<file path="src/rtl/latch_exerciser.sv">
// Stimulus/check sequencer for an external gated D latch: applies 8 fixed (cp,d) steps and scores Q.
// Optional: define LATCH_EXER_QN_CHK_EN to also require the synchronized /Q to be the complement of Q.
module latch_exerciser #(
  parameter int unsigned SETTLE_CYC = 3
) (
  input  logic       clk,
  input  logic       rst_n,
  input  logic       start,
  output logic       d_out,
  output logic       cp_out,
  input  logic       q_in,
  input  logic       qn_in,
  output logic       busy,
  output logic       done,
  output logic       pass,
  output logic [3:0] fail_cnt,
  output logic [2:0] first_fail_idx,
  output logic [2:0] step_idx
);

  // state   | meaning
  // IDLE    | waiting for the first start edge after reset
  // CP_LOW  | close the latch gate before moving D
  // D_SET   | drive the step's D value with the gate closed
  // CP_SET  | drive the step's gate value
  // SETTLE  | wait SETTLE_CYC cycles for latch + synchronizer
  // CHECK   | score synchronized Q against the expected value
  // DONE    | result held; a start edge begins a new run
  typedef enum logic [2:0] {
    IDLE, CP_LOW, D_SET, CP_SET, SETTLE, CHECK, DONE
  } state_t;

  // Bit i of each table is the value for step i.
  localparam logic [7:0] STEP_CP = 8'b0100_1011;
  localparam logic [7:0] STEP_D  = 8'b1010_1101;
  localparam logic [7:0] STEP_Q  = 8'b0011_1001;
  localparam logic [3:0] SETTLE_LOAD = 4'(SETTLE_CYC - 1);

  state_t     state_q, state_d;
  logic [2:0] step_q, step_d;
  logic [3:0] settle_q, settle_d;
  logic [3:0] fail_cnt_q, fail_cnt_d;
  logic [2:0] first_fail_q, first_fail_d;
  logic       pass_q, pass_d;
  logic       done_q, done_d;
  logic       busy_q, busy_d;
  logic       d_out_q, d_out_d;
  logic       cp_out_q, cp_out_d;
  logic       start_prev_q, start_prev_d;
  logic       q_s1_q, q_s1_d;
  logic       q_s2_q, q_s2_d;
  logic       start_edge;
  logic       accept;
  logic       step_fail;

`ifdef LATCH_EXER_QN_CHK_EN
  logic qn_s1_q, qn_s1_d;
  logic qn_s2_q, qn_s2_d;

  always_comb begin
    qn_s1_d = qn_in;
    qn_s2_d = qn_s1_q;
  end

  always_ff @(posedge clk or negedge rst_n) begin
    if (!rst_n) begin
      qn_s1_q <= 1'b0;
      qn_s2_q <= 1'b0;
    end else begin
      qn_s1_q <= qn_s1_d;
      qn_s2_q <= qn_s2_d;
    end
  end

  // A step fails once even if both Q and /Q are wrong.
  assign step_fail = (q_s2_q != STEP_Q[step_q]) || (qn_s2_q == q_s2_q);
`else
  logic qn_unused;
  assign qn_unused = qn_in;
  assign step_fail = (q_s2_q != STEP_Q[step_q]);
`endif

  always_comb begin
    q_s1_d       = q_in;
    q_s2_d       = q_s1_q;
    start_prev_d = start;
  end

  assign start_edge = start & ~start_prev_q;
  assign accept     = start_edge && ((state_q == IDLE) || (state_q == DONE));

  always_comb begin
    state_d      = state_q;
    step_d       = step_q;
    settle_d     = settle_q;
    fail_cnt_d   = fail_cnt_q;
    first_fail_d = first_fail_q;

    case (state_q)
      IDLE, DONE: begin
        if (accept) begin
          state_d      = CP_LOW;
          step_d       = 3'd0;
          fail_cnt_d   = 4'd0;
          first_fail_d = 3'd0;
        end
      end
      CP_LOW: state_d = D_SET;
      D_SET:  state_d = CP_SET;
      CP_SET: begin
        state_d  = SETTLE;
        settle_d = SETTLE_LOAD;
      end
      SETTLE: begin
        if (settle_q == 4'd0) begin
          state_d = CHECK;
        end else begin
          settle_d = settle_q - 4'd1;
        end
      end
      CHECK: begin
        if (step_fail) begin
          fail_cnt_d = fail_cnt_q + 4'd1;
          if (fail_cnt_q == 4'd0) begin
            first_fail_d = step_q;
          end
        end
        if (step_q == 3'd7) begin
          state_d = DONE;
        end else begin
          step_d  = step_q + 3'd1;
          state_d = CP_LOW;
        end
      end
      default: state_d = IDLE;
    endcase
  end

  // Drive outputs change on the edge that enters a state, keyed off next state/step,
  // so D and CP always move in different cycles.
  always_comb begin
    d_out_d  = d_out_q;
    cp_out_d = cp_out_q;
    case (state_d)
      CP_LOW:  cp_out_d = 1'b0;
      D_SET:   d_out_d  = STEP_D[step_d];
      CP_SET:  cp_out_d = STEP_CP[step_d];
      default: ;
    endcase
  end

  always_comb begin
    busy_d = (state_d != IDLE) && (state_d != DONE);
    done_d = (state_q == DONE) && !accept;
    pass_d = done_d && (fail_cnt_q == 4'd0);
  end

  always_ff @(posedge clk or negedge rst_n) begin
    if (!rst_n) begin
      state_q      <= IDLE;
      step_q       <= 3'd0;
      settle_q     <= 4'd0;
      fail_cnt_q   <= 4'd0;
      first_fail_q <= 3'd0;
      pass_q       <= 1'b0;
      done_q       <= 1'b0;
      busy_q       <= 1'b0;
      d_out_q      <= 1'b0;
      cp_out_q     <= 1'b0;
      start_prev_q <= 1'b0;
      q_s1_q       <= 1'b0;
      q_s2_q       <= 1'b0;
    end else begin
      state_q      <= state_d;
      step_q       <= step_d;
      settle_q     <= settle_d;
      fail_cnt_q   <= fail_cnt_d;
      first_fail_q <= first_fail_d;
      pass_q       <= pass_d;
      done_q       <= done_d;
      busy_q       <= busy_d;
      d_out_q      <= d_out_d;
      cp_out_q     <= cp_out_d;
      start_prev_q <= start_prev_d;
      q_s1_q       <= q_s1_d;
      q_s2_q       <= q_s2_d;
    end
  end

  assign d_out          = d_out_q;
  assign cp_out         = cp_out_q;
  assign busy           = busy_q;
  assign done           = done_q;
  assign pass           = pass_q;
  assign fail_cnt       = fail_cnt_q;
  assign first_fail_idx = first_fail_q;
  assign step_idx       = step_q;

endmodule

</file>
<file path="config.mk">
export PLATFORM = ihp-sg13g2
export DESIGN_NAME = latch_exerciser
export DESIGN_NICKNAME = d
export VERILOG_FILES = /design/src/rtl/latch_exerciser.sv
export SDC_FILE = /design/constraint.sdc
export NUM_CORES = 1
export LEC_CHECK = 0
export ABC_AREA = 1
export ABC_CLOCK_PERIOD_IN_PS = 1000
export BUFFER_PORTS_ARGS = -buffer_cell sg13g2_buf_2
export CORE_UTILIZATION = 40
export DETAILED_ROUTE_END_ITERATION = 10
export PLACE_DENSITY = 0.6
export SETUP_SLACK_MARGIN = 0.5
export SYNTH_ARGS = -nofsm -noshare
export SYNTH_HDL_FRONTEND = slang
export SYNTH_SLANG_ARGS = --single-unit
</file>
<file path="constraint.sdc">
create_clock -name clk -period 1 [get_ports clk]
set_clock_uncertainty 0.05 [all_clocks]
set_input_delay 0.05 -clock clk [delete_from_list [all_inputs] [get_ports clk]]
set_output_delay 0.05 -clock clk [all_outputs]
set_load 0.01 [all_outputs]
</file>
<file path="ihp-sg13g2_excerpts/config.mk">
# Some lines of ihp-sg13g2/config.mk
# A value set with ?= is a default, which the design's own settings replace.
export DONT_USE_CELLS += \
sg13g2_lgcp_1 \
sg13g2_sighold \
sg13g2_slgcp_1 \
sg13g2_dfrbp_2
export IO_PLACER_V ?= Metal2
export IO_PLACER_H ?= Metal3
export CORE_MARGIN ?= 17.5
export PLACE_DENSITY ?= 0.65
export MIN_ROUTING_LAYER    ?= Metal2
export MAX_ROUTING_LAYER    ?= Metal5
</file>
<file path="ihp-sg13g2_excerpts/tech.lef">
# Some lines of ihp-sg13g2/lef/sg13g2_tech.lef
LAYER Metal2
  TYPE ROUTING ;
  DIRECTION VERTICAL ;
  PITCH 0.48 ;
  WIDTH 0.20 ;
END Metal2
LAYER Metal3
  TYPE ROUTING ;
  DIRECTION HORIZONTAL ;
  PITCH 0.42 ;
  WIDTH 0.20 ;
END Metal3
LAYER Metal4
  TYPE ROUTING ;
  DIRECTION VERTICAL ;
  PITCH 0.48 ;
  WIDTH 0.20 ;
END Metal4
LAYER Metal5
  TYPE ROUTING ;
  DIRECTION HORIZONTAL ;
  PITCH 0.42 ;
  WIDTH 0.20 ;
END Metal5
# Some lines of ihp-sg13g2/lef/sg13g2_stdcell.lef
SITE CoreSite
  CLASS CORE ;
  SIZE 0.48 BY 3.78 ;
END CoreSite
</file>
<file path="ihp-sg13g2_excerpts/setRC.tcl">
# Some lines of ihp-sg13g2/setRC.tcl
# kohm/um and pF/um, for estimates until the routed wires are extracted.
set_layer_rc -layer Metal2 -resistance 2.53519E-03 -capacitance 1.69121E-04
set_layer_rc -layer Metal3 -resistance 1.54329E-03 -capacitance 1.82832E-04
set_layer_rc -layer Metal4 -resistance 6.31424E-04 -capacitance 1.66454E-04
set_layer_rc -layer Metal5 -resistance 6.84051E-04 -capacitance 8.57431E-05
set_wire_rc -signal -resistance 2.07259E-03 -capacitance 1.73072E-04
set_wire_rc -clock -resistance 2.48603E-03 -capacitance 1.44812E-04
</file>
<file path="ihp-sg13g2_excerpts/cells.lib">
/* Parts of the Liberty data used for synthesis and timing (excerpt, values as in the source). It
   holds, for a selection of cell families, the type with the most instances after synthesis of run
   1. Some cells of the worst setup path after synthesis of run 1 are included. Delay tables are
   given for some arcs of that path, cut to the rows and columns near its slews and loads. Further
   tables are examples, with their first few index points only. Other cells, attributes and tables
   are omitted. */
/* ihp-sg13g2/lib/sg13g2_stdcell_typ_1p20V_25C.lib */
library (sg13g2_stdcell_typ_1p20V_25C) {
  delay_model : table_lookup;
  capacitive_load_unit (1,pf);
  leakage_power_unit : "1pW";
  time_unit : "1ns";
  voltage_unit : "1V";
  nom_temperature : 25;
  nom_voltage : 1.2;
  operating_conditions (sg13g2_stdcell_typ_1p20V_25C) {
    process : 1;
    temperature : 25;
    voltage : 1.2;
  }
  power_lut_template (POWER_7x7ds1) {
    variable_1 : input_transition_time;
    variable_2 : total_output_net_capacitance;
  }
  lu_table_template (TIMING_DELAY_7x7ds1) {
    variable_1 : input_net_transition;
    variable_2 : total_output_net_capacitance;
  }
  power_lut_template (passive_POWER_7x1ds1) {
    variable_1 : input_transition_time;
  }
  cell (sg13g2_dfrbpq_1) {
    area : 48.9888;
    cell_leakage_power : 510.516;
    pin (Q) {
      direction : "output";
      function : "IQ";
      max_capacitance : 0.3;
      timing () {
        related_pin : "CLK";
        timing_sense : non_unate;
        timing_type : rising_edge;
        cell_rise (TIMING_DELAY_7x7ds1) {
          index_1 ("0.0186, 0.0966, 0.174");
          index_2 ("0.001, 0.0234, 0.039");
          values ( \
            "0.156312, 0.221556, 0.264872", \
            "0.193883, 0.259702, 0.303134", \
            "0.219552, 0.28525, 0.328671" \
          );
        }
      }
    }
    pin (CLK) {
      direction : "input";
      capacitance : 0.00276968;
      internal_power () {
        rise_power (passive_POWER_7x1ds1) {
          index_1 ("0.0186, 0.0966");
          values ( \
            "0.0110468, 0.0106605" \
          );
        }
      }
    }
    pin (D) {
      direction : "input";
      capacitance : 0.00141962;
    }
    pin (RESET_B) {
      direction : "input";
      capacitance : 0.00508666;
    }
    ff (IQ,IQN) {
      clear : "RESET_B'";
      clocked_on : "CLK";
      next_state : "D";
    }
  }
  cell (sg13g2_inv_1) {
    area : 5.4432;
    cell_leakage_power : 63.0032;
    pin (Y) {
      direction : "output";
      function : "!(A)";
      max_capacitance : 0.3;
    }
    pin (A) {
      direction : "input";
      capacitance : 0.00286745;
    }
  }
  cell (sg13g2_inv_4) {
    area : 10.8864;
    pin (Y) {
      direction : "output";
      function : "!(A)";
      max_capacitance : 1.2;
      timing () {
        related_pin : "A";
        timing_sense : negative_unate;
        timing_type : combinational;
        cell_fall (TIMING_DELAY_7x7ds1) {
          index_1 ("0.0186, 0.0966, 0.174");
          index_2 ("0.001, 0.0936");
          values ( \
            "0.0162646, 0.0721143", \
            "0.0319803, 0.117677", \
            "0.0399339, 0.151627" \
          );
        }
      }
    }
    pin (A) {
      direction : "input";
      capacitance : 0.0112211;
    }
  }
  cell (sg13g2_nand2_1) {
    area : 7.2576;
    cell_leakage_power : 81.2456;
    pin (Y) {
      direction : "output";
      function : "!(A*B)";
      max_capacitance : 0.3;
      internal_power () {
        related_pin : "B";
        rise_power (POWER_7x7ds1) {
          index_1 ("0.0186, 0.0966, 0.174");
          index_2 ("0.001, 0.0234, 0.039");
          values ( \
            "0.00191815, 0.00206323, 0.00203896", \
            "0.00176814, 0.00192937, 0.00193448", \
            "0.00188254, 0.00186873, 0.00190522" \
          );
        }
      }
    }
    pin (A) {
      direction : "input";
      capacitance : 0.00288593;
    }
    pin (B) {
      direction : "input";
      capacitance : 0.00297812;
    }
  }
  cell (sg13g2_nand2_2) {
    area : 10.8864;
    pin (Y) {
      direction : "output";
      function : "!(A*B)";
      max_capacitance : 0.6;
      timing () {
        related_pin : "B";
        timing_sense : negative_unate;
        timing_type : combinational;
        cell_rise (TIMING_DELAY_7x7ds1) {
          index_1 ("0.0186, 0.0966, 0.174");
          index_2 ("0.001, 0.0468");
          values ( \
            "0.0246127, 0.0903247", \
            "0.0487727, 0.133504", \
            "0.0611994, 0.168046" \
          );
        }
      }
    }
    pin (A) {
      direction : "input";
      capacitance : 0.00559162;
    }
    pin (B) {
      direction : "input";
      capacitance : 0.00571313;
    }
  }
  cell (sg13g2_nor2_1) {
    area : 7.2576;
    cell_leakage_power : 82.9235;
    pin (Y) {
      direction : "output";
      function : "!(A+B)";
      max_capacitance : 0.3;
    }
    pin (A) {
      direction : "input";
      capacitance : 0.00304068;
    }
    pin (B) {
      direction : "input";
      capacitance : 0.00291906;
    }
  }
  cell (sg13g2_nor2_2) {
    area : 10.8864;
    pin (Y) {
      direction : "output";
      function : "!(A+B)";
      max_capacitance : 0.3;
      timing () {
        related_pin : "B";
        timing_sense : negative_unate;
        timing_type : combinational;
        cell_rise (TIMING_DELAY_7x7ds1) {
          index_1 ("0.0186, 0.0966, 0.174");
          index_2 ("0.001, 0.0234");
          values ( \
            "0.0310609, 0.0993172", \
            "0.0515849, 0.133242", \
            "0.062146, 0.161613" \
          );
        }
      }
    }
    pin (A) {
      direction : "input";
      capacitance : 0.00580332;
    }
    pin (B) {
      direction : "input";
      capacitance : 0.00560432;
    }
  }
  cell (sg13g2_o21ai_1) {
    area : 9.072;
    cell_leakage_power : 126.64;
    pin (Y) {
      direction : "output";
      function : "!((A1+A2)*B1)";
      max_capacitance : 0.3;
    }
    pin (A1) {
      direction : "input";
      capacitance : 0.00337155;
    }
    pin (A2) {
      direction : "input";
      capacitance : 0.0033406;
    }
    pin (B1) {
      direction : "input";
      capacitance : 0.00320963;
    }
  }
}
</file>
* Word-level counts from Yosys, hierarchy flattened *
Memories as Yosys holds them, arrays and structs flattened. A register that Yosys moved wholly into a read port is not among the register bits.
Cells that the tools add are included.

word-level totals
  register bits = 24
  bits in read-only memories = 24
  input port bits = 5
  output and inout bits = 15
  word-level logic and storage cells = 75
  memories kept = 3

cells by class
  add/sub/neg operators = 3
  magnitude comparators = 2
  equality and inequality tests = 16
  mux-type cells = 19
  bitwise logic cells = 2
  reductions and logical operators = 18

memory list
  name             words  bits a word  read ports  clocked after memory_dff  wr ports  RTL line  RTL
  (no name shown)  8      1            1           0                         0         147       CP_SET: cp_out_d = STEP_CP[step_d];
  (no name shown)  8      1            1           1                         0         146       D_SET: d_out_d = STEP_D[step_d];
  (no name shown)  8      1            1           0                         0         80        assign step_fail = (q_s2_q != STEP_Q[step_q]);

operator list
  operator                                                               number
  3-bit two-way mux                                                      8
  3-bit one-hot mux with 6 select lines                                  1
  4-bit one-hot mux with 2 select lines                                  2
  3-bit by 2-bit equality test with 1-bit output, second input constant  4
  3-bit equality test, second input constant                             4
  4-bit two-way mux                                                      3
  3-bit one-hot mux with 2 select lines                                  2
  4-bit logical NOT                                                      2
  3-bit by 4-bit < comparator with 1-bit output, second input constant   2
  2-bit inequality test, second input constant                           4
  3-bit by 1-bit equality test with 1-bit output, second input constant  2
  2-bit nonzero test                                                     3
  4-bit by 1-bit adder with 4-bit output, second input constant          1
  1-bit logical AND                                                      4
  4-bit AND reduction                                                    1
  4-bit by 1-bit subtractor with 4-bit output, second input constant     1
  3-bit by 1-bit adder with 3-bit output, second input constant          1
  3-bit logical NOT                                                      1
  3-bit inequality test, second input constant                           1
  3-bit AND reduction                                                    1
  3-bit nonzero test                                                     1
  1-bit logical NOT                                                      2
  1-bit two-way mux                                                      2
  1-bit one-hot mux with 2 select lines                                  1
  6 further kinds                                                        6

* Logic depth before layout (Yosys ltp) *
Gate-level depths: netlist of run 1.

  depth after elaboration = 8
  mapped depth = 10
  mapped depth without buffers = 10

* Least setup slack after synthesis of run 1 *
No wires, ideal clock.

  path kind = flip-flop to flip-flop
  start point = register state_q[2]
  end point = register cp_out_q (netlist: cp_out)
  library setup time = 0.117 ns
  arrival time = 0.836 ns
  path slack = -0.002 ns
  stages on the path, launching flop included = 11
  buffers on the path = 0
  cells stage by stage = dfrbpq_1 -> inv_4 -> nor2_2 -> nand2_2 -> nor2_2 -> nand2_2 -> nand2_2 -> nand2_2 -> nand2_1 -> nand3_1 -> nand2_1

between the ends
  cells in the longest elaborated chain, start to end = 8
  elaborated cells between the ends (all ways) = 21

RTL lines
  what                                                             RTL line  RTL
  from (decl)                                                      39        state_t state_q, state_d;
  from (signal assigned)                                           174       state_q <= state_d;
  3-bit equality test / 3-bit logical NOT (equally long branches)  90, 99
  1-bit logical OR                                                 90        assign accept = start_edge && ((state_q == IDLE) || (state_q == DONE));
  1-bit logical AND                                                90
  3-bit two-way mux                                                101       if (accept) begin
  3-bit one-hot mux with 2 select lines                            99        case (state_q)
  memory read 8 x 1 bit                                            --
  1-bit two-way mux (not written as such)                          147
  1-bit one-hot mux with 2 select lines                            144       case (state_d)
  to (signal assigned)                                             183       cp_out_q <= cp_out_d;
  to (decl)                                                        48        logic cp_out_q, cp_out_d;

Several ways; a longest one is shown, not always the timed one. The select of a mux whose other input is x is not followed.
A chain may end at the register's enable or synchronous reset.

* Final worst setup path of run 1 *
  start point = register step_q[1] (netlist: step_idx[1])
  end point = register first_fail_q[2] (netlist: first_fail_idx[2])

between the ends
  cells in the longest elaborated chain, start to end = 5

RTL lines
  what                                     RTL line  RTL
  from (decl)                              40        logic [2:0] step_q, step_d;
  from (signal assigned)                   175       step_q <= step_d;
  memory read 8 x 1 bit                    --
  1-bit two-way mux (not written as such)  80
  1-bit inequality test                    80
  2-bit inequality test (no line)          --
  4-bit AND reduction (no line)            --
  to (signal assigned)                     178       first_fail_q <= first_fail_d;
  to (decl)                                43        logic [2:0] first_fail_q, first_fail_d;

Every way passes these cells. The select of a mux whose other input is x is not followed.

* Cells and area after synthesis of run 1, for the excerpt's cell types *
instances and area
  cell type         number  area (um2)
  nand2_1           31      225.0
  dfrbpq_1          25      1224.7
  inv_1             23      125.2
  nor2_1            12      87.1
  nand2_2           9       98.0
  o21ai_1           9       81.6
  inv_4             2       21.8
  nor2_2            2       21.8
  other types (10)  37      359.3
  total             150     2244.4

* Slew, load and delay along the worst setup path after synthesis of run 1 *
No wires, ideal clock.

start of the path
  path kind = flip-flop to flip-flop
  clock arrival at the launching flip-flop = 0.0000 ns

arc by arc
  cell type  timing arc  edges       input slew (ns)  fanout  output load (pF)  cell delay (ns)  arrival at the output (ns)
  dfrbpq_1   CLK->Q      rise->rise  0.0000           5       0.0257            0.2188           0.2188
  inv_4      A->Y        rise->fall  0.1123           1       0.0055            0.0380           0.2568
  nor2_2     B->Y        fall->rise  0.0255           2       0.0114            0.0650           0.3218
  nand2_2    A->Y        rise->fall  0.0682           10      0.0392            0.1360           0.4577
  nor2_2     B->Y        fall->rise  0.1290           3       0.0119            0.0993           0.5571
  nand2_2    A->Y        rise->fall  0.0840           1       0.0055            0.0568           0.6138
  nand2_2    B->Y        fall->rise  0.0408           5       0.0175            0.0571           0.6710
  nand2_2    A->Y        rise->fall  0.0522           1       0.0028            0.0412           0.7122
  nand2_1    A->Y        fall->rise  0.0279           1       0.0029            0.0309           0.7431
  nand3_1    A->Y        rise->fall  0.0314           1       0.0028            0.0595           0.8026
  nand2_1    A->Y        fall->rise  0.0519           1       0.0014            0.0330           0.8356

at the end point
  arrival time = 0.8356 ns
  data required time = 0.8333 ns
  path slack = -0.0023 ns

==> impl_metrics.yaml, run 1 <==
outcome:
  outcome: "complete, but fails checks"
  violations: "negative setup slack"
timing:
  slew_headroom_pct: 91.2
  timing.setup.tns_ns: -0.382
  final.period_utilization_pct: 108
  rsz0062_at_grt: "true"
  hold_violations: 0
  max_freq_ghz: 0.922
  whs_ns: 0.0346
  fin_ws_ns: -0.0847
  tightestPinTransition_ns: 0.221
  final-setup-viol-count: 11
  slew_viol_final: 0
  period_minus_slack_ns: 1.08
  drv_fanout: 0
critical_path:
  crit_start: "step_idx[1]"
  critPathLaunchType: "register"
  worstPathRequired_ns: 1.03
  worstReg2RegStart: "step_idx[1]"
  reg2reg_slack_ns: -0.08
  r2r-end: "first_fail_idx[2]"
  path_class: "reg2reg"
  rr_worst_depth: 8
  crit_path_end_kind: "register"
  worst-path-max-fanout: 4
  cp.arrival_ns: 1.11
clocking:
  path_clk_slew_ns: 0.05
  cts_made_buffers: 5
  cts-root-buf: "buf_4"
  tritoncts: "built"
  h-tree-depth: 2
  cts_buffer_depth: 2
  clk-insertion-delay-late_ns: 0.20
  clock-sinks: 25
cells_and_area:
  drive_gt1_share_pct: 37.1
  num-fill-cells: 291
  area_growth_syn_to_layout_pct: 46.3
  diodes: 0
  multiInputGateArea_um2: 969
  fin_nets: 241
  seqCellArea_um2: 1240
logic_synthesis:
  syn-cell-area_um2: 2240
  synth_top_flop_cell: "dfrbpq_1"
  syn_area_per_cell_um2: 15.0
  synthCells: 150
  ys_warn_count: 1
  synth.distinct_cells: 18
  ys_seq_area_share_pct: 54.6
  synth_nets: 155
  ys_ff_latch: 25
power:
  power_frac_seq_pct: 48.0
  clkPwrFrac_pct: 10.4
  combPwrFrac_pct: 41.6
  peakVddDrop_mv: 21.7
  powerDensity_nw_per_um2: 1220
  power_report.internal_total_uw: 2830
  power.switching_uw: 1190
  switching_share_pct: 29.6
  leakagePower_uw: 0.151
global_routing:
  grt_max_degree: 9
  antenna_found_initial: 0
  grtUsageTotal_pct: 5.31
  grt_pass1_vias: 1236
  gr-total-overflow: 0
  grt_pass1_wl_mm: 7.16
min_path:
  min-delay-path-class: "in2async"
die:
  die_w_um: 110
  die_y_um: 110
  taps: 0
  initial_utilization_pct: 42.0
  ios: 20
  rows: 19
  core-area_um2: 5340
  dieArea_um2: 12100
detailed_routing:
  ant_nets: 0
  highest_layer: "Metal4"
  wire_per_inst_um: 19.0
  routed-wl-metal4_um: 131
  wl_metal3_mm: 1.81
  drt_iter0_markers: 87
  via_count: 1211
  dr.pass1.iters: 4
  metal2_length_mm: 2.57
  drt-total-wl_mm: 4.51
  avgViaCountPerCell: 5.11
  drc_errors: 0
placed_design:
  hpwl_mm: 3.09
  numPortBuffers: 18
  routabilityCongestion: 0.468
  post-place-ws_ns: -0.0440
job:
  cap_violations: 0
-- routing by layer --
layer | vias to the layer above | GRT usage, %
Metal1 | 672 | -
Metal3 | 22 | 7.93
Metal5 | - | 0
Metal4 | 0 | 0
Metal2 | 517 | 14.1
-- kinds of logic after synthesis --
kind of cell	after synthesis	share of synthesized area (%)
AO/OA/AOI/OAI	17	7.03
AND/OR/NAND/NOR	81	30.9
flip-flops	25	54.6
buffers and inverters	26	6.87
XOR/XNOR	1	0.647
-- cells in the final DEF, fill, tap and decap left out --
master / count
nand2_2: 21
nor3_2: 5
buf_2: 21
inv_4: 2
nor2b_1: 1
dfrbpq_2: 10
a21oi_2: 3
nand3_1: 10
buf_8: 11
xnor2_1: 1
nand2_1: 19
dfrbpq_1: 15
o21ai_1: 9
inv_8: 1
nor2_2: 4
inv_1: 21
buf_1: 45
nand3b_1: 2
nand2b_1: 4
nand4_1: 5
buf_4: 5
nor2_1: 10
inv_2: 5
dlygate4sd3_1: 2
a21oi_1: 4
a21o_1: 1
-- power by group through the flow --
stage          sequential, uW  combinational [uW]  clock (uW)
4_1_cts                  1900                1420         430
3_5_place_dp             1890                1130           0
3_3_place_gp             1880                1100           0
5_1_grt                  1950                1820         472
2_1_floorplan            1930                 636           0
6_report                 1930                1670         419
-- registers in the layout, summed over array words and instances (netlist names) --
name / cells
start_prev_q: 1
state_q: 3
done: 1
first_fail_idx: 3
d_out: 1
step_idx: 3
cp_out: 1
busy: 1
q_s2_q: 1
fail_cnt: 4
pass: 1
q_s1_q: 1
settle_q: 4
-- synthesized netlist by cell type, types with 2 or more instances --
master	count	area, um^2
a21oi_1	7	63.5
dfrbpq_1	25	1220
inv_1	23	125
inv_4	2	21.8
nand2_1	31	225
nand2_2	9	98.0
nand2b_1	4	36.3
nand3_1	10	90.7
nand3b_1	2	25.4
nand4_1	5	54.4
nor2_1	12	87.1
nor2_2	2	21.8
nor3_1	5	45.4
o21ai_1	9	81.6
-- critical path, stage by stage (launching register included) --
cell and delay (ns):
dfrbpq_2 0.23, nand2_1 0.15, nand2_2 0.06, nand2_1 0.05
nand3_1 0.08, buf_2 0.10, buf_1 0.07, nand4_1 0.12
nand2_1 0.06
-- worst max-delay path by stage --
stage	cells after the start	slack, ns	to
final	8	-0.08	first_fail_idx[2]
after floorplan	10	0.03	cp_out
after CTS	9	-0.04	settle_q[2]
after global routing	8	-0.18	first_fail_idx[2]
after detailed placement	8	-0.04	d_out
after global placement	10	-0.03	cp_out
-- layout make-up --
type	count	share of cell area (%)
timing repair buffer	79	24.6
sequential	25	37.8
inverter	26	5.30
clock buffer	5	2.21
multi-input combinational	99	29.5
clock inverter	3	0.497
-- through the flow --
step / std cells / total power, uW / util (%) / area [um^2]
after floorplan: 150 / 2570 / - / 2280
after global placement: 199 / 2980 / 49.9 / 2670
after detailed placement: 199 / 3030 / 49.9 / 2670
after CTS: 231 / 3760 / 58.2 / 3110
after global routing: 237 / 4240 / 61.5 / 3280
final: 237 / 4010 / 61.5 / 3280
-- timing repair --
| item | in CTS | in global routing |
|---|---|---|
| setup buffers | 22 | 6 |
| resized for setup | 28 | 23 |
| pin swaps | 13 | 12 |
| hold buffers | 2 | 0 |
| gates cloned | 0 | 0 |
| hold endpoints to repair | 2 | 0 |
| setup endpoints to repair | 37 | 37 |
(Power assumes the default switching activity.)
==> inputs of run 2 (changes only) <==
REMOVE_ABC_BUFFERS = 1   (was not set)
==> run 2 against run 1 <==
  * The flow still finishes with violations (negative setup slack)
  * Global-route usage shrank 0.15 points
  * Cell count decreased by 2.5%
  * Non-clock buffer count down 6
  * Wire length shrank 1.3%
  * Core utilization decreased by 2.0 points
  * Combinational power fell by 6%
  * Hold slack got worse by 0.018 ns
  * Fmax grew 0.77%
  * Sequential power about the same
  * Total power shrank 2.8%
  * Largest power group unchanged
==> impl_metrics.yaml, run 2 (same netlist as run 1, synthesis figures left out) <==
timing:
  final-setup-viol-count: 15
  final.period_utilization_pct: 108
  slew_headroom_pct: 91.0
  drv_fanout: 0
  tightestPinTransition_ns: 0.225
  rsz0062_at_grt: "true"
  slew_viol_final: 0
  period_minus_slack_ns: 1.08
  hold_violations: 0
  max_freq_ghz: 0.929
  timing.setup.tns_ns: -0.621
  fin_ws_ns: -0.0764
cells_and_area:
  fin_nets: 235
  diodes: 0
  final_cell_mix: "42 x buf_1, 23 x nand2_2, 23 x buf_2"
  design_area_um2: 3180
  final_core_util_pct: 59.5
  drive_gt1_share_pct: 39.0
  area_growth_syn_to_layout_pct: 41.6
  layout_commonest_cell: "buf_1"
critical_path:
  reg2reg_slack_ns: -0.08
  r2r-end: "first_fail_idx[0]"
  rr_worst_depth: 11
  worstReg2RegStart: "step_idx[1]"
  worstPathRequired_ns: 1.03
  crit_path_end_kind: "register"
  worst-path-max-fanout: 4
  critPathLaunchType: "register"
  crit_start: "step_idx[1]"
  path_class: "reg2reg"
  cp.arrival_ns: 1.11
placed_design:
  numPortBuffers: 18
  detailed_place.area_um2: 2650
  post-place-ws_ns: -0.0680
  routabilityCongestion: 0.458
  hpwl_mm: 2.93
detailed_routing:
  drt_iter0_markers: 50
  drt-total-wl_mm: 4.45
  wire_per_inst_um: 19.3
  ant_nets: 0
  via_count: 1226
  avgViaCountPerCell: 5.31
  drc_errors: 0
  dr.pass1.iters: 4
min_path:
  min-delay-path-class: "in2async"
clocking:
  cts_buffer_depth: 2
  clock-sinks: 25
  clk-insertion-delay-late_ns: 0.20
  h-tree-depth: 2
  tritoncts: "built"
  cts-root-buf: "buf_4"
  path_clk_slew_ns: 0.05
  cts_made_buffers: 5
power:
  peakVddDrop_mv: 10.7
  combPwrFrac_pct: 40.2
  power.switching_uw: 1190
  power_report.internal_total_uw: 2710
  clkPwrFrac_pct: 10.6
  power_frac_seq_pct: 49.2
  finalPower_uw: 3900
  powerDensity_nw_per_um2: 1230
  leakagePower_uw: 0.155
  switching_share_pct: 30.5
global_routing:
  grt_max_degree: 9
  grtUsageTotal_pct: 5.17
  grt_pass1_wl_mm: 6.82
  grt_pass1_vias: 1219
  antenna_found_initial: 0
  gr-total-overflow: 0
die:
  ios: 20
  core-area_um2: 5340
  taps: 0
  dieArea_um2: 12100
  die_y_um: 110
  die_w_um: 110
  rows: 19
  initial_utilization_pct: 42.0
outcome:
  outcome: "complete, but fails checks"
  violations: "negative setup slack"
job:
  cap_violations: 0
==> run 2: per-stage QoR <==
stage	cells	hold slack, ns
after detailed placement	201	0.0917
final	231	0.0166
after CTS	224	0.0170
after global placement	201	0.0917
after global routing	231	0.00602
after floorplan	150	0.0322
==> run 2: timing repair <==
| item | 4_1_cts | 5_1_grt |
|---|---|---|
| setup endpoints to repair | 37 | 37 |
| pin swaps | 14 | 23 |
| gates resized for setup | 42 | 17 |
| hold buffers | 2 | 0 |
| hold endpoints to repair | 2 | 0 |
| setup buffers | 13 | 7 |
==> run 2: critical path: stages, from the launching register on <==
cell,delay (ns)
dfrbpq_2,0.22
inv_4,0.04
nand2_2,0.06
nand2_2,0.05
nand2_2,0.05
nand2_2,0.03
nand3_1,0.12
buf_2,0.11
buf_1,0.07
buf_1,0.06
nand4_1,0.04
nand2_1,0.05
==> run 2: final cells by class <==
class                           count  area, um^2
Fill cell                         293        2160
Clock buffer                        5        72.6
Clock inverter                      3        16.3
Sequential cell                    25        1240
Timing Repair Buffer               73         688
Multi-Input combinational cell     99         982
Inverter                           26         180
==> run 2: worst max-delay path by stage <==
stage	endpoint	slack, ns	cells past startpoint
after floorplan	cp_out	-0.002	10
after global placement	d_out	-0.03	8
after detailed placement	fail_cnt[3]	-0.07	9
after CTS	fail_cnt[3]	-0.05	6
after global routing	cp_out	-0.16	11
final	first_fail_idx[0]	-0.08	11
==> run 2: power by group through the flow <==
| stage | clock network [uW] | registers [uW] | logic, uW |
|---|---|---|---|
| floorplan | 0 | 1910 | 612 |
| global placement | 0 | 1870 | 1110 |
| detailed placement | 0 | 1880 | 1140 |
| CTS | 426 | 1910 | 1410 |
| global route | 465 | 1940 | 1710 |
| finish | 414 | 1920 | 1570 |
==> run 2: per-layer routing <==
metal | global-route usage (%) | routed length, um | vias up
Metal5 | 0 | 0 | -
Metal2 | 12.9 | 2440 | 537
Metal4 | 0 | 150 | 0
Metal1 | - | - | 658
Metal3 | 8.34 | 1860 | 31
==> inputs of run 3 (changes only) <==
CORE_UTILIZATION = 30   (was 40)
CTS_CLUSTER_DIAMETER = 30   (was not set)
PLACE_DENSITY = 0.47   (was 0.6)
==> run 3 against run 2 <==
  * The run still ends with negative setup slack unresolved
  * Core utilization shrank 13 points
  * Total power grew 2.1%
  * Worst setup slack gained 0.036 ns
  * Sequential share of layout area shrank 1.5 points
  * Flip-flop and latch count is the same
  * Non-clock buffer count grew 12
  * Critical path type unchanged
  * Largest power group unchanged
==> impl_metrics.yaml, run 3 (same netlist as run 1, synthesis figures left out) <==
clocking:
  path_clk_slew_ns: 0.05
  cts_buffer_depth: 2
  tritoncts: "built"
  h-tree-depth: 2
  clock-sinks: 25
  clk-insertion-delay-late_ns: 0.19
  cts_made_buffers: 5
  cts-root-buf: "buf_4"
die:
  rows: 22
  ios: 20
  die_y_um: 121
  dieArea_um2: 14800
  die_w_um: 121
  initial_utilization_pct: 31.4
  core-area_um2: 7150
  taps: 0
cells_and_area:
  layout_commonest_cell: "buf_1"
  drive_gt1_share_pct: 37.4
  diodes: 0
  fin_nets: 247
  final_cell_mix: "51 x buf_1, 21 x buf_2, 20 x nand2_2, 20 x nand2_1, 18 x inv_1"
  stdcell_count: 243
  design_area_um2: 3310
  num-fill-cells: 464
  area_growth_syn_to_layout_pct: 47.5
power:
  leakagePower_uw: 0.256
  peakVddDrop_mv: 9.14
  powerDensity_nw_per_um2: 1200
placed_design:
  hpwl_mm: 3.15
  detailed_place.area_um2: 2690
  numPortBuffers: 18
  dpl.cell_count: 207
  routabilityCongestion: 0.459
timing:
  final.period_utilization_pct: 104
  hold_violations: 0
  fin_ws_ns: -0.0400
  final-setup-viol-count: 14
  drv_fanout: 0
  max_freq_ghz: 0.962
  slew_headroom_pct: 91.1
  tightestPinTransition_ns: 0.223
  slew_viol_final: 0
  period_minus_slack_ns: 1.04
  rsz0062_at_grt: "true"
global_routing:
  gr-total-overflow: 0
  grt_pass1_wl_mm: 6.73
  grtUsageTotal_pct: 4.22
  grt_pass1_vias: 1169
  grt_max_degree: 9
  antenna_found_initial: 0
critical_path:
  worstReg2RegStart: "state_q[2]"
  crit_path_max_incr_delay_ns: 0.21
  worst-path-max-fanout: 6
  worstPathRequired_ns: 1.03
  path_class: "reg2reg"
  cp.arrival_ns: 1.07
  rr_worst_depth: 9
  critPathLaunchType: "register"
  path_cells: "xnor2_1, nand2_2, buf_1, buf_1, buf_1, nand3b_1, inv_1, nand2_2, nand2b_1"
  reg2reg_slack_ns: -0.04
  cp_num_buf_inv: 4
  crit_family: "simple AND/OR/NAND/NOR gates"
  cpMostUsedCell: "buf_1"
  critPathSlowestCell: "dfrbpq_2"
  r2r-end: "busy"
  crit_path_end_kind: "register"
detailed_routing:
  ant_nets: 0
  drc_errors: 0
  avgViaCountPerCell: 5.03
  via_count: 1223
  drt_iter0_markers: 86
  wire_per_inst_um: 18.1
  drt-total-wl_mm: 4.39
  dr.pass1.iters: 4
job:
  cap_violations: 0
min_path:
  min-delay-path-class: "in2async"
outcome:
  violations: "negative setup slack"
  outcome: "complete, but fails checks"
run 3: changes by cell type in the layout (fill, tap and decap cells not counted), sizes merged:
| cell | before | now |
|---|---|---|
| buf | 76 | 88 |
run 3: layer usage:
metal   track usage [%]  up-vias  routed length [um]
Metal1                -      682                   -
Metal4                0        0                  83
Metal2             10.3      529                2360
Metal5                0        -                   0
Metal3             6.97       12                1950
run 3: final cells by class:
type,instances,area [um^2],share of cell area [%]
clock buffer,5,72.6,2.19
multi-input combinational,99,962,29.0
timing repair buffer,85,844,25.5
sequential,25,1240,37.6
inverter,26,172,5.21
clock inverter,3,16.3,0.493
run 3: repair_timing:
| action | 4_1_cts | 5_1_grt |
|---|---|---|
| setup buffers | 16 | 10 |
| resized for setup | 36 | 27 |
| hold buffers | 2 | 0 |
| cloned | 0 | 0 |
| pin swaps | 14 | 14 |
| endpoints found under the hold margin | 2 | 0 |
| setup endpoints to repair | 37 | 37 |
run 3: worst max-delay path by stage:
stage,startpoint,cells past startpoint,slack [ns],end
finish,state_q[2],9,-0.04,busy
floorplan,state_q[2],10,-0.002,cp_out
CTS,state_q[2],7,-0.04,cp_out
global placement,state_q[0],8,-0.05,d_out
global route,step_idx[1],9,-0.14,first_fail_idx[2]
detailed placement,state_q[2],6,-0.1,fail_cnt[2]
run 3: report_power, final:
part           switching, uW  total (uW)  internal [uW]
clock                    213         407            194
sequential               160        1930           1770
combinational            793        1650            857
total                   1170        3980           2820
run 3: worst register-to-register path: cells and delay by family, from the launching register on:
family                    cells  stage delay (ns)
buffers and inverters         4             0.27
xor gates and xnor gates      1             0.11
and+or+nand+nor               4             0.29
DFF                           1             0.21
run 3: per-stage QoR:
| stage | power (uW) | utilization, % | setup TNS [ns] | hold slack (ns) | worst slack (ns) |
|---|---|---|---|---|---|
| 2_1_floorplan | 2530 | - | -0.00232 | 0.0322 | -0.00232 |
| 4_1_cts | 3770 | 43.5 | -0.291 | 0.0474 | -0.0423 |
| 3_3_place_gp | 3030 | 37.7 | -0.474 | 0.0921 | -0.0528 |
| 6_report | 3980 | 46.3 | -0.368 | 0.0543 | -0.0400 |
| 3_5_place_dp | 3060 | 37.7 | -0.947 | 0.0919 | -0.0964 |
| 5_1_grt | 4260 | 46.3 | -1.70 | 0.0425 | -0.141 |
